===== src/rtl/register_file.sv =====
// register_file: N = 2**SEL_W general-purpose registers of W bits with two read
// ports (x, y), one write port (z) and a per-register busy scoreboard.
//
// Ports:
//   clock, reset (async, active-low)
//   z_in/z_enb/z_sel        write port; a write clears the busy bit of z_sel
//   lock_enb/lock_sel       sets the busy bit of lock_sel (wins over a same-cycle write)
//   x_enb/x_sel/x_out/x_valid  read port x; 1-cycle latency, stalls while busy
//   y_enb/y_sel/y_out/y_valid  read port y; same behaviour as x
//   busy                    registered scoreboard, bit i = r[i] locked
module register_file #(
    parameter int unsigned W        = 8,
    parameter int unsigned SEL_W    = 4,
    parameter int unsigned ZERO_REG = 1,
    parameter int unsigned BYPASS   = 1
) (
    input  logic             clock,
    input  logic             reset,
    input  logic [W-1:0]     z_in,
    input  logic             z_enb,
    input  logic [SEL_W-1:0] z_sel,
    input  logic             lock_enb,
    input  logic [SEL_W-1:0] lock_sel,
    input  logic             x_enb,
    input  logic [SEL_W-1:0] x_sel,
    output logic [W-1:0]     x_out,
    output logic             x_valid,
    input  logic             y_enb,
    input  logic [SEL_W-1:0] y_sel,
    output logic [W-1:0]     y_out,
    output logic             y_valid,
    output logic [(2**SEL_W)-1:0] busy
);

    localparam int unsigned N      = 2 ** SEL_W;
    localparam bit          ZR_EN  = (ZERO_REG != 0);
    localparam bit          BYP_EN = (BYPASS != 0);

    logic [W-1:0] r_mem [N];
    logic [N-1:0] r_busy;
    logic [W-1:0] r_x_out;
    logic [W-1:0] r_y_out;
    logic         r_x_valid;
    logic         r_y_valid;

    logic         w_z_eff;
    logic         w_lock_eff;
    logic [N-1:0] w_busy_nxt;
    logic         w_x_byp;
    logic         w_y_byp;
    logic         w_x_acc;
    logic         w_y_acc;
    logic [W-1:0] w_x_data;
    logic [W-1:0] w_y_data;

    // Effective write/lock strobes, scoreboard update and read accept/data selection.
    // r0 is never written when ZERO_REG is set, so it keeps its reset value of zero
    // and a write aimed at r0 is also never forwarded.
    always_comb begin
        w_z_eff    = z_enb && !(ZR_EN && (z_sel == '0));
        w_lock_eff = lock_enb && !(ZR_EN && (lock_sel == '0));

        w_busy_nxt = r_busy;
        if (w_z_eff) begin
            w_busy_nxt[z_sel] = 1'b0;
        end
        if (w_lock_eff) begin
            w_busy_nxt[lock_sel] = 1'b1;
        end

        // Accept decisions use the pre-lock scoreboard.
        w_x_byp  = BYP_EN && w_z_eff && (z_sel == x_sel);
        w_y_byp  = BYP_EN && w_z_eff && (z_sel == y_sel);
        w_x_acc  = x_enb && (!r_busy[x_sel] || w_x_byp);
        w_y_acc  = y_enb && (!r_busy[y_sel] || w_y_byp);
        w_x_data = w_x_byp ? z_in : r_mem[x_sel];
        w_y_data = w_y_byp ? z_in : r_mem[y_sel];
    end

    // Register array, scoreboard and read-port output registers.
    always_ff @(posedge clock or negedge reset) begin
        if (!reset) begin
            for (int i = 0; i < int'(N); i++) begin
                r_mem[i] <= '0;
            end
            r_busy    <= '0;
            r_x_out   <= '0;
            r_y_out   <= '0;
            r_x_valid <= 1'b0;
            r_y_valid <= 1'b0;
        end else begin
            if (w_z_eff) begin
                r_mem[z_sel] <= z_in;
            end
            r_busy <= w_busy_nxt;
            if (w_x_acc) begin
                r_x_out <= w_x_data;
            end
            if (w_y_acc) begin
                r_y_out <= w_y_data;
            end
            r_x_valid <= w_x_acc;
            r_y_valid <= w_y_acc;
        end
    end

    assign x_out   = r_x_out;
    assign y_out   = r_y_out;
    assign x_valid = r_x_valid;
    assign y_valid = r_y_valid;
    assign busy    = r_busy;

endmodule


===== config.mk =====
export PLATFORM = ihp-sg13g2
export DESIGN_NAME = register_file
export DESIGN_NICKNAME = d
export VERILOG_FILES = /design/src/rtl/register_file.sv
export SDC_FILE = /design/constraint.sdc
export NUM_CORES = 1
export LEC_CHECK = 0
export ABC_AREA = 1
export BUFFER_PORTS_ARGS = -buffer_cell sg13g2_buf_2
export CORE_UTILIZATION = 58
export DETAILED_ROUTE_END_ITERATION = 8
export GPL_ROUTABILITY_DRIVEN = 0
export PLACE_DENSITY = 0.82
export SYNTH_ARGS = -nofsm -noshare
export SYNTH_HDL_FRONTEND = slang
export SYNTH_SLANG_ARGS = --single-unit

===== constraint.sdc =====
create_clock -name clock -period 1.5 [get_ports clock]
set_input_delay 0.375 -clock clock [delete_from_list [all_inputs] [get_ports clock]]
set_output_delay 0.375 -clock clock [all_outputs]
set_load 0.01 [all_outputs]

==> results of run 1 <==
## cells by family (layout without fill, tap and decap cells)
family / Yosys count / in the layout / share of synthesized area
simple gates: 787 / 787 / 0.369
buf+inv: 202 / 416 / 0.101
compound gates: 169 / 169 / 0.0905
flops: 153 / 153 / 0.433
xor+xnor: 8 / 8 / 0.00671
other cells: 1 / 1 / 0.000419
## sequential cells by signal, indices dropped and copies added, names as in the netlist
name and cells:
busy 15, y_out 8, y_valid 1, x_out 8
x_valid 1, r_mem 120
## worst max path at each step
stage | cells after the start | to | slack (ns) | from
6_report | 12 | y_out[6] | 0.34 | y_sel[2]
3_5_place_dp | 13 | y_out[2] | -0.01 | y_sel[2]
4_1_cts | 13 | y_out[1] | 0.34 | y_sel[2]
5_1_grt | 13 | y_out[2] | 0.28 | y_sel[2]
3_3_place_gp | 13 | y_out[2] | 0.01 | y_sel[2]
2_1_floorplan | 9 | x_out[0] | 0.28 | x_sel[1]
## synth_stat cells, types with 3 or more instances
| cell type | instances |
|---|---|
| nand3_1 | 185 |
| buf_2 | 36 |
| o21ai_1 | 130 |
| nand2_2 | 51 |
| a21oi_1 | 30 |
| nor2b_2 | 4 |
| nor3_1 | 3 |
| dfrbpq_1 | 153 |
| buf_4 | 14 |
| xor2_1 | 8 |
| inv_2 | 8 |
| buf_1 | 19 |
| a21o_1 | 9 |
| nor2b_1 | 10 |
| nor2_1 | 29 |
| inv_1 | 108 |
| nor3_2 | 5 |
| buf_8 | 13 |
| and2_1 | 7 |
| nand2b_1 | 12 |
| nand2_1 | 475 |
## cell usage in the layout, fill, tap and decap left out, drive strengths merged
cell type  instances
a21o               9
a21oi             30
and2               7
buf              291
dfrbpq           153
inv              125
nand2            526
nand2b            12
nand3            185
nand4              2
nor2              31
nor2b             14
nor3               8
nor4               2
o21ai            130
tielo              1
xor2               8
## routing by layer
layer	up-vias	GRT usage	wire, microns
Metal1	4742	-	-
Metal3	548	0.195	17600
Metal4	16	0.0138	3700
Metal2	4499	0.309	19500
Metal5	-	0.000328	59
## per-stage QoR
stage,setup TNS (ns),total power [uW],util,instance area [sq um]
final,0,13600,0.694,20400
after global placement,0,8920,0.641,18800
after floorplan,0,8200,-,17300
after detailed placement,-0.0258,9020,0.642,18800
after global routing,0,14100,0.694,20400
after CTS,0,13600,0.694,20400
## cell type report
type | instances | area [sq um] | area share
multi-input cells | 964 | 8060 | 0.396
repair buffers | 242 | 2560 | 0.126
inverters | 118 | 682 | 0.0335
clock buffers | 49 | 1500 | 0.0739
tie cells | 1 | 7.26 | 0.000357
flip-flops and latches | 153 | 7500 | 0.368
clock inverters | 7 | 38.1 | 0.00187
## tightest hold or removal path, delay by kind of cell
kind / cells / cell delay (ns)
compound gates: 1 / 0.05
simple gates: 1 / 0.06
buf+inv: 1 / 0.07
## power by group through the flow
stage	Sequential, uW	Clock, uW	Combinational [uW]
floorplan	6950	0	1250
CTS	7020	4600	1990
finish	7020	4600	2010
detailed placement	7050	0	1970
global route	7090	4800	2230
global placement	7030	0	1890
==> summary.md, run 1 <==
| Metric | Value |
|---|---|
| Reg clk slew, reported paths | around 0.02 ns |
| Worst-Skew Late Latency | 0.38 ns |
| Slew HR | 0.877 |
| Yosys cell types | 27 |
| Layout cell share with drive strength beyond 1 | 0.173 |
| Syn_area_per_cell | ~13 sq um |
| Hold_ws | approximately 0.21 ns |
| Pre-antenna DRT Iters | 5 |
| IO Pins | 64 |
| Sequential group share of total power | 0.515 |
| Flops & latches, synth | about 150 |
| Vias/cell | between 6 and 7 |
| Slew @ Worst Pin | 0.307 ns |
| Dpl cells | approximately 1,500 |
| Top post-synthesis cells by area | dfrbpq_1 43%, nand2_1 20%, nand3_1 9.7% |
| # setup viols final | 0 |
| Power per Cell Area | 670 nW/um^2 |
| CTS tree | built |
| Peak supply drop | between 0.02 and 0.025 V |
| Die area | approximately 43,000 sq um |
| Post-Place Worst Slack | -0.0146 ns |
| CP max stage delay | approximately 0.14 ns |
| Initial Util | 0.591 |
| WP data arrival | between 1 and 1.5 ns |
| Final hold violation count | 0 |
| Worst R2R End | y_out[7] |
| Largest net degree at the start of global routing | 17 |
| Crit-path cells | buf_2 -> buf_8 -> buf_1 -> buf_4 -> nand2_1 -> nand3_1 -> nand3_1 -> nand3_1 -> nand3_1 -> nand2_1 -> nand2_1 -> nand2_1 |
| Die span in x | between 200 and 250 microns |
| Power Internal | approximately 11,000 uW |
| TAP cells | 0 |
| Total Routing Usage GR | 0.126 |
| Post-synth net total | ~1,400 |
| Hold Path Origin | lock_enb |
| Clock Sinks | ~150 |
| CP Capture Type | flip-flop |
| Setup bufs post-CTS | 0 |
| Max-fanout violation count | 1 |
| Comb pwr share | 0.148 |
| Crit-path slowest cell | buf_4 |
| Leakage | ~0.71 uW |
| Routed wire length | between 40,000 and 50,000 microns |
| CP max FO | 8 |
| Hold Path End | busy[8] |
| WS Path Type | input port to flip-flop |
| Max frequency | ~860 MHz |
| Post-DP HPWL | roughly 32,000 microns |
| Nets@finish | 1,559 |
| Reg-to-Reg Start | busy[12] |
| Port Buffers | 62 |
| Sw Pwr | about 3000 uW |
| Core area | just under 30,000 sq um |
| Crit start category | input port |
| Final worst setup slack | 0.336 ns |
| Post-cts sizing count | 0 |
| Status | finished, violations left |
| Die H | roughly 210 microns |
| Root Buffer | buf_8 |
| Reg2Reg Depth | 9 |
| Initial detailed-routing violation count | 770 |
| Primary FF master, synth | dfrbpq_1 |
| Total number of vias | 9,805 |
| First-pass GRT wire length | roughly 63,000 microns |
| CP delay by family, top | buffers and inverters |
| Sequential share of the synthesized area | 0.433 |
| Failing checks | max-fanout violations |
| Largest buffer count on any clock path | 3 |
| Initial antenna violation count | 0 |
| Cts bufs inserted | 49 |
| Rows | 45 |
| Area leader, netlist | dfrbpq_1 |
| Area delta synth->final | 17.6% |
| Top cell type's share of synthesized area | 0.433 |
| GRT Residual Overflow | 0 |
| Post-Syn Area | roughly 17,000 sq um |
| Filler Cells Inserted | about 1,400 |
| YS warnings | 1 |
| Finished Layout Cells | roughly 1,500 |
| Inserted Diodes | 0 |
| Worst Hold Path Cells | 3 |
| Final Cycle Share | 0.776 |
| Worst EP required | ~1.8 ns |
| HP Class | input port to flip-flop |
| Count of final max-slew check failures | 0 |
| Min Tclk post-route | roughly 1.2 ns |
| Maximum capacitance violations | 0 |
| Max H-tree Level | 5 |
| Final Skew | 0.00631 ns |
| Net Sw Frac | 0.221 |
| DR DRC count | 0 |
| RSZ-0062 raised after global routing | false |
| Crit path buf inv count | 4 |
| Post-route ant nets | 0 |
| Synth Instances | 1,320 |
| DR WL/cell | between 20 and 30 microns |
| Reg-to-reg slack, setup | 0.40 ns |
| Hold-fix buffers, CTS | 0 |
| Vias in the first global route | roughly 9,300 |
| Clk pwr share | 0.338 |
Note: power is estimated with default switching activity, not from simulation.
==> run 2, diff against run 1 <==
Settings changed: ABC_AREA 1 to 0, PLACE_DENSITY 0.82 to 0.83.
Clock period 1.5 ns to 1.2 ns, I/O delays scaled along.
==> summary.md, run 2 <==
| Metric | Value |
|---|---|
| Count leader, synth | mux2_1 (was nand2_1) |
| Compound-Gate Fraction of Synth Area | 0.0527 (was 0.0905) |
| Most frequent cells in the layout | 179 x mux2_1, 139 x dfrbpq_1, 95 x buf_1 (was 475 x nand2_1, 185 x nand3_1, 153 x dfrbpq_1) |
| Synth Instances | 701 (was 1,320) |
| Crit path capture | x_out[4] (was y_out[6]) |
| DR WL/cell | 38.4 microns (was 26.6 microns) |
| TAP cells | 0 (unchanged) |
| Filler Cells Inserted | 950 (was 1,397) |
| Power Internal | 14,200 uW (was 10,600 uW) |
| Initial Util | 0.601 (was 0.591) |
| Max frequency | about 830 MHz |
| Reg clk slew, reported paths | 0.03 ns (was 0.02 ns) |
| Port Buffers | 62 (unchanged) |
| Area leader, netlist | dfrbpq_1 (unchanged) |
| Post-synth net total | 731 (was 1,350) |
| Top post-synthesis cells by area | dfrbpq_1 48%, mux2_1 21%, mux4_1 11% (was dfrbpq_1 43%, nand2_1 20%, nand3_1 9.7%) |
| Count of final max-slew check failures | 0 (unchanged) |
| Post-synth top cells | 179 x mux2_1, 153 x dfrbpq_1, 44 x mux4_1 (was 475 x nand2_1, 185 x nand3_1, 153 x dfrbpq_1) |
| HP Class | input port to flip-flop (unchanged) |
| Flops & latches, synth | 153 (unchanged) |
| Largest Register | r_mem (unchanged) |
| Inserted Diodes | 0 (unchanged) |
| Post-Syn Area | 15,600 sq um (was 17,300 sq um) |
| Util after Layout | 0.739 (was 0.694) |
| Max H-tree Level | 5 (unchanged) |
| CP max stage delay | 0.22 ns (was 0.14 ns) |
| Pre-antenna DRT Iters | 5 (unchanged) |
| Syn_area_per_cell | 22.2 sq um (was 13.1 sq um) |
| CTS tree | built (unchanged) |
| Sequential group share of total power | 0.517 (was 0.515) |
| Final Skew | 0.00616 ns (was 0.00631 ns) |
| Status | finished, violations left (unchanged) |
| Die span in x | 199 microns (was 208 microns) |
| Hold-fix buffers, CTS | 0 (unchanged) |
| Failing checks | max-fanout violations, negative setup slack (was max-fanout violations) |
| Dpl cell area | 17,500 sq um (was 18,800 sq um) |
| Nets@finish | 947 (was 1,559) |
| Post-DP HPWL | 25,500 microns (was 32,000 microns) |
| Initial antenna violation count | 0 (unchanged) |
| Crit start category | flip-flop (was input port) |
| IO Pins | 64 (unchanged) |
| Power per Cell Area | 932 nW/um^2 (was 670 nW/um^2) |
| Max FFs per register | 120 (unchanged) |
| Initial detailed-routing violation count | 536 (was 770) |
| Dpl cells | 860 (was 1,478) |
| Simple-Gate Fraction of Synth Area | 0.0781 (was 0.369) |
| Worst R2R End | x_out[4] (was y_out[7]) |
| Vias in the first global route | 6,696 (was 9,336) |
| CP max FO | 6 (was 8) |
| WP data arrival | 1.44 ns (was 1.42 ns) |
| Slew HR | 0.879 (was 0.877) |
| Fin area | 19,100 sq um (was 20,400 sq um) |
| Reg-to-Reg Start | busy[6] (was busy[12]) |
| Comb pwr share | 0.160 (was 0.148) |
| Total Routing Usage GR | 0.119 (was 0.126) |
| Worst EP required | 1.43 ns (was 1.76 ns) |
| Critical path origin | busy[6] (was y_sel[2]) |
| Layout cell share with drive strength beyond 1 | 0.238 (was 0.173) |
| # setup viols final | 3 (was 0) |
| Core area | 25,900 sq um (was 29,300 sq um) |
| Reg-to-reg slack, setup | -0.01 ns (was 0.40 ns) |
| Clock Sinks | 153 (unchanged) |
| Sequential share of the synthesized area | 0.481 (was 0.433) |
| Primary FF master, synth | dfrbpq_1 (unchanged) |
| XOR/XNOR share of the synthesized area | 0.00746 (was 0.00671) |
| Top cell type's share of synthesized area | 0.481 (was 0.433) |
| Crit-path slowest cell | mux4_1 (was buf_4) |
| Min Tclk post-route | between 1 and 1.5 ns |
| Largest buffer count on any clock path | 3 (unchanged) |
| Die area | 39,500 sq um (was 43,200 sq um) |
| Cts bufs inserted | 49 (unchanged) |
| Commonest non-fill, non-tap cell in the layout | mux2_1 (was nand2_1) |
| Worst-Skew Late Latency | 0.38 ns (about the same) |
| First-pass GRT wire length | 52,800 microns (was 62,600 microns) |
| Largest net degree at the start of global routing | 17 (unchanged) |
| Slew @ Worst Pin | 0.303 ns (was 0.307 ns) |
| YS warnings | 1 (unchanged) |
| RSZ-0062 raised after global routing | true (was false) |
| WS Path Type | flip-flop to flip-flop (was input port to flip-flop) |
| Reg2Reg Depth | 7 (was 9) |
| Routed wire length | 35,400 microns (was 40,800 microns) |
| Main combinational cell family by area after synthesis | multiplexers (was simple AND/OR/NAND/NOR gates) |
| Crit path buf inv count | 3 (was 4) |
| Stages on worst setup path | 7 (was 12) |
| Final Cycle Share | 1.01 |
| Crit-path cells | mux4_1 -> inv_1 -> mux4_1 -> o21ai_1 -> buf_8 -> inv_2 -> o21ai_1 (was buf_2 -> buf_8 -> buf_1 -> buf_4 -> nand2_1 -> nand3_1 -> nand3_1 -> nand3_1 -> nand3_1 -> nand2_1 -> nand2_1 -> nand2_1) |
| GRT Residual Overflow | 0 (unchanged) |
| Leakage | 0.622 uW (was 0.713 uW) |
| CP delay by family, top | multiplexers (was buffers and inverters) |
| Max-fanout violation count | 1 (unchanged) |
| Yosys cell types | 31 (was 27) |
| DR DRC count | 0 (unchanged) |
| Total number of vias | 6,776 (was 9,805) |
| Peak supply drop | 0.0102 V (was 0.0209 V) |
| Clk pwr share | 0.323 (was 0.338) |
| Finished Layout Cells | 922 (was 1,534) |
| Mux cell area share after synthesis | 0.316 (was 0) |
| Maximum capacitance violations | 0 (unchanged) |
| Post-route ant nets | 0 (unchanged) |
| Area delta synth->final | 23.0% (was 17.6%) |
| Root Buffer | buf_8 (unchanged) |
| Die H | 199 microns (was 208 microns) |
| Final hold violation count | 0 (unchanged) |
| CP Capture Type | flip-flop (unchanged) |
| Final worst setup slack | -0.0110 ns (was 0.336 ns) |
| Vias/cell | 7.35 (was 6.39) |
| Rows | 42 (was 45) |
| Sw Pwr | 3650 uW (was 3010 uW) |
| Net Sw Frac | 0.204 (was 0.221) |
| Worst Hold Path Cells | 2 (was 3) |
-- run 2: cell count changes after synthesis, moves of 13 or more --
cell      previous run  this run
a21oi_1             30         8
a221oi_1             0        13
buf_1               19        40
buf_2               36        14
inv_1              108        16
mux2_1               0       179
mux4_1               0        44
nand2_1            475        24
nand2_2             51         1
nand3_1            185        10
o21ai_1            130        43
-- run 2: repair_timing --
| item | 4_1_cts | 5_1_grt |
|---|---|---|
| endpoints found under the setup margin | 2 | 6 |
| gates cloned | 0 | 0 |
| resized for setup | 6 | 12 |
| pin swaps | 1 | 2 |
| hold endpoints to repair | 0 | 0 |
| setup buffers | 1 | 5 |
-- run 2: worst min-delay path by stage --
stage	start	to	slack, ns
floorplan	x_out[4]	x_out[4]	0.30
global placement	x_out[2]	x_out[2]	0.30
detailed placement	x_out[1]	x_out[1]	0.30
CTS	y_enb	y_valid	0.10
global route	y_enb	y_valid	0.09
finish	y_enb	y_valid	0.12
-- run 2: logic make-up after synthesis --
kind of cell           Yosys count
multiplexers                   223
flip-flops                     153
AND/OR/NAND/NOR                142
buffers and inverters           95
AO/OA/AOI/OAI                   79
XOR/XNOR                         8
other                            1
-- run 2: area by class of cell --
| type | count | area (sq um) | area share |
|---|---|---|---|
| flip-flops and latches | 153 | 7520 | 0.393 |
| clock inverters | 7 | 38.1 | 0.00199 |
| clock buffers | 49 | 1500 | 0.0786 |
| repair buffers | 242 | 2890 | 0.151 |
| inverters | 18 | 102 | 0.00531 |
| tie cells | 1 | 7.26 | 0.000379 |
| multi-input cells | 452 | 7090 | 0.370 |
-- run 2: power by group through the flow --
stage	clock network (uW)	logic, uW	registers, uW
2_1_floorplan	0	1770	9020
3_3_place_gp	0	2670	9140
3_5_place_dp	0	2760	9220
4_1_cts	5760	2810	9200
5_1_grt	6020	3040	9330
6_report	5770	2860	9230
-- run 2: metrics by stage --
stage	setup TNS, ns	total power [uW]	hold slack (ns)	setup slack, ns
after floorplan	-0.570	10800	0.301	-0.0674
after global placement	-11.04	11800	0.295	-0.256
after detailed placement	-15.36	12000	0.305	-0.308
after CTS	0	17800	0.102	0.000567
after global routing	-0.0845	18400	0.0922	-0.0283
final	-0.0250	17800	0.120	-0.0110
-- run 2: per-layer routing --
layer   global-route usage  vias to the layer above  routed length (microns)
Metal1                   -                     3163                        -
Metal2               0.305                     3241                    18200
Metal3               0.178                      359                    14500
Metal4             0.00794                       13                     2510
Metal5                   0                        -                      141
==> run 3, diff against run 2 <==
Settings changed: CELL_PAD_IN_SITES_DETAIL_PLACEMENT set to 1, CELL_PAD_IN_SITES_GLOBAL_PLACEMENT set to 1, CORE_UTILIZATION 58 to 51, PLACE_DENSITY 0.83 to 0.85.
==> summary.md, run 3 (synthesis results as in run 2) <==
| Metric | Value |
|---|---|
| WP data arrival | 1.54 ns (was 1.44 ns) |
| Largest net degree at the start of global routing | 17 (unchanged) |
| Total Routing Usage GR | 0.126 (was 0.119) |
| DR DRC count | 0 (unchanged) |
| GRT Residual Overflow | 0 (unchanged) |
| Hold Path Origin | z_in[3] (was y_enb) |
| Reg clk slew, reported paths | 0.03 ns (about the same) |
| Multi-input gate area | 7090 sq um (unchanged) |
| Count of final max-slew check failures | 0 (unchanged) |
| Status | finished, violations left (unchanged) |
| Slew @ Worst Pin | 0.332 ns (was 0.303 ns) |
| CTS tree | built (unchanged) |
| Dpl cells | 855 (was 860) |
| Finished Layout Cells | 921 (was 922) |
| Final Skew | 0.00559 ns (was 0.00616 ns) |
| Peak supply drop | 0.0122 V (was 0.0102 V) |
| FF+latch area | 7520 sq um (about the same) |
| Worst Hold Path Cells | 3 (was 2) |
| Total number of vias | 7,166 (was 6,776) |
| Worst EP required | 1.44 ns (was 1.43 ns) |
| Largest Register | r_mem (unchanged) |
| TAP cells | 0 (unchanged) |
| Final hold violation count | 0 (unchanged) |
| Vias in the first global route | 7,289 (was 6,696) |
| Nets@finish | 946 (was 947) |
| Leakage | 0.741 uW (was 0.622 uW) |
| Vias/cell | 7.78 (was 7.35) |
| Most frequent cells in the layout | 179 x mux2_1, 142 x dfrbpq_1, 99 x buf_2 (was 179 x mux2_1, 139 x dfrbpq_1, 95 x buf_1) |
| Area delta synth->final | 22.1% (was 23.0%) |
| WS Path Type | flip-flop to flip-flop (unchanged) |
| Commonest non-fill, non-tap cell in the layout | mux2_1 (unchanged) |
| Failing checks | max-fanout violations, negative setup slack (unchanged) |
| Hold_ws | 0.166 ns (was 0.120 ns) |
| Slew HR | 0.868 (was 0.879) |
| Die area | 44,000 sq um (was 39,500 sq um) |
| Initial detailed-routing violation count | 652 (was 536) |
| CP max FO | 5 (was 6) |
| Reg-to-Reg Start | busy[12] (was busy[6]) |
| IO Pins | 64 (unchanged) |
| Port Buffers | 62 (unchanged) |
| Final worst setup slack | -0.101 ns (was -0.0110 ns) |
| Max H-tree Level | 5 (unchanged) |
| Post-route ant nets | 0 (unchanged) |
| Crit start category | flip-flop (unchanged) |
| RSZ-0062 raised after global routing | true (unchanged) |
| First-pass GRT wire length | 61,300 microns (was 52,800 microns) |
| Inserted Diodes | 0 (unchanged) |
| Metal4 routed WL | 3140 microns (was 2510 microns) |
| Max FFs per register | 120 (unchanged) |
| Rows | 45 (was 42) |
| Initial Util | 0.525 (was 0.601) |
| Routed wire length | 42,100 microns (was 35,400 microns) |
| Worst R2R End | x_out[6] (was x_out[4]) |
| Max-fanout violation count | 1 (unchanged) |
| Power per Cell Area | 949 nW/um^2 (was 932 nW/um^2) |
| Reg2Reg Depth | 7 (unchanged) |
| Critical path origin | busy[12] (was busy[6]) |
| Post-DP HPWL | 28,600 microns (was 25,500 microns) |
| Die H | 210 microns (was 199 microns) |
| Filler Cells Inserted | 1,651 (was 950) |
| Core area | 29,600 sq um (was 25,900 sq um) |
| # setup viols final | 16 (was 3) |
| Metal2 Wirelength | 22,500 microns (was 18,200 microns) |
| Die span in x | 210 microns (was 199 microns) |
| Cts bufs inserted | 49 (unchanged) |
| WL Metal3 | 16,500 microns (was 14,500 microns) |
| Reg-to-reg slack, setup | -0.10 ns (was -0.01 ns) |
| HP Class | input port to flip-flop (unchanged) |
| Final Cycle Share | 1.08 (was 1.01) |
| Clock Sinks | 153 (unchanged) |
| Worst-Skew Late Latency | 0.38 ns (about the same) |
| Hold-fix buffers, CTS | 0 (unchanged) |
| Root Buffer | buf_8 (unchanged) |
| DR WL/cell | 45.7 microns (was 38.4 microns) |
| Largest buffer count on any clock path | 3 (unchanged) |
| Layout cell share with drive strength beyond 1 | 0.239 (was 0.238) |
| Hold Path End | x_out[3] (was y_valid) |
| Maximum capacitance violations | 0 (unchanged) |
| CP Capture Type | flip-flop (unchanged) |
| Max frequency | 769 MHz (was 826 MHz) |
| Pre-antenna DRT Iters | 5 (unchanged) |
| Min Tclk post-route | 1.30 ns (was 1.21 ns) |
| Initial antenna violation count | 0 (unchanged) |
-- run 3: cell types whose count changed in the layout (fill, tap and decap cells not counted) --
cell | before | now
inv_2 | 2 | 3
dfrbpq_2 | 14 | 11
dfrbpq_1 | 139 | 142
inv_1 | 23 | 22
buf_1 | 95 | 91
buf_2 | 86 | 99
buf_16 | 18 | 20
buf_8 | 85 | 70
buf_4 | 7 | 10
-- run 3: layer usage --
metal   GRT usage  share of wire
Metal5          0         0.0011
Metal4     0.0124          0.074
Metal3      0.173           0.39
Metal2      0.338           0.53
-- run 3: how the worst max path moves through the flow --
| stage | to | depth (start not counted) |
|---|---|---|
| global placement | x_out[1] | 9 |
| global route | x_out[3] | 8 |
| CTS | x_out[5] | 7 |
| floorplan | y_out[5] | 8 |
| detailed placement | x_out[5] | 9 |
| finish | x_out[6] | 7 |
-- run 3: cell type report --
type                    count  share of cell area
clock inverters             7             0.00200
flip-flops and latches    153               0.395
inverters                  18             0.00544
tie cells                   1            0.000382
repair buffers            241               0.145
multi-input cells         452               0.373
clock buffers              49              0.0791
-- run 3: where the power goes --
part	total (uW)	switching, uW	internal, uW
registers	9280	741	8540
clock network	5800	1830	3970
logic	2960	1300	1660
total	18000	3870	14200
-- run 3: metrics by stage --
step	TNS [ns]	util	power, uW	setup slack, ns	instance area [sq um]
floorplan	-0.570	-	10800	-0.0674	15700
global placement	-10.54	0.585	11800	-0.317	17400
detailed placement	-20.14	0.585	12000	-0.378	17400
CTS	-0.330	0.640	17900	-0.0649	19000
global route	-1.27	0.642	18500	-0.117	19000
finish	-0.767	0.642	18000	-0.101	19000
-- run 3: worst max-delay path, stage by stage, from the launching register on --
cell and delay [ns]:
dfrbpq_2 0.21, mux4_1 0.21, inv_2 0.04, mux4_1 0.22, o21ai_1 0.14, buf_4 0.15
nor2b_2 0.13, a221oi_1 0.06
-- run 3: repair_timing --
item                       CTS  global route
gates resized for setup      4            14
setup buffers                7             3
pin swaps                    5             4
setup endpoints to repair   16            19
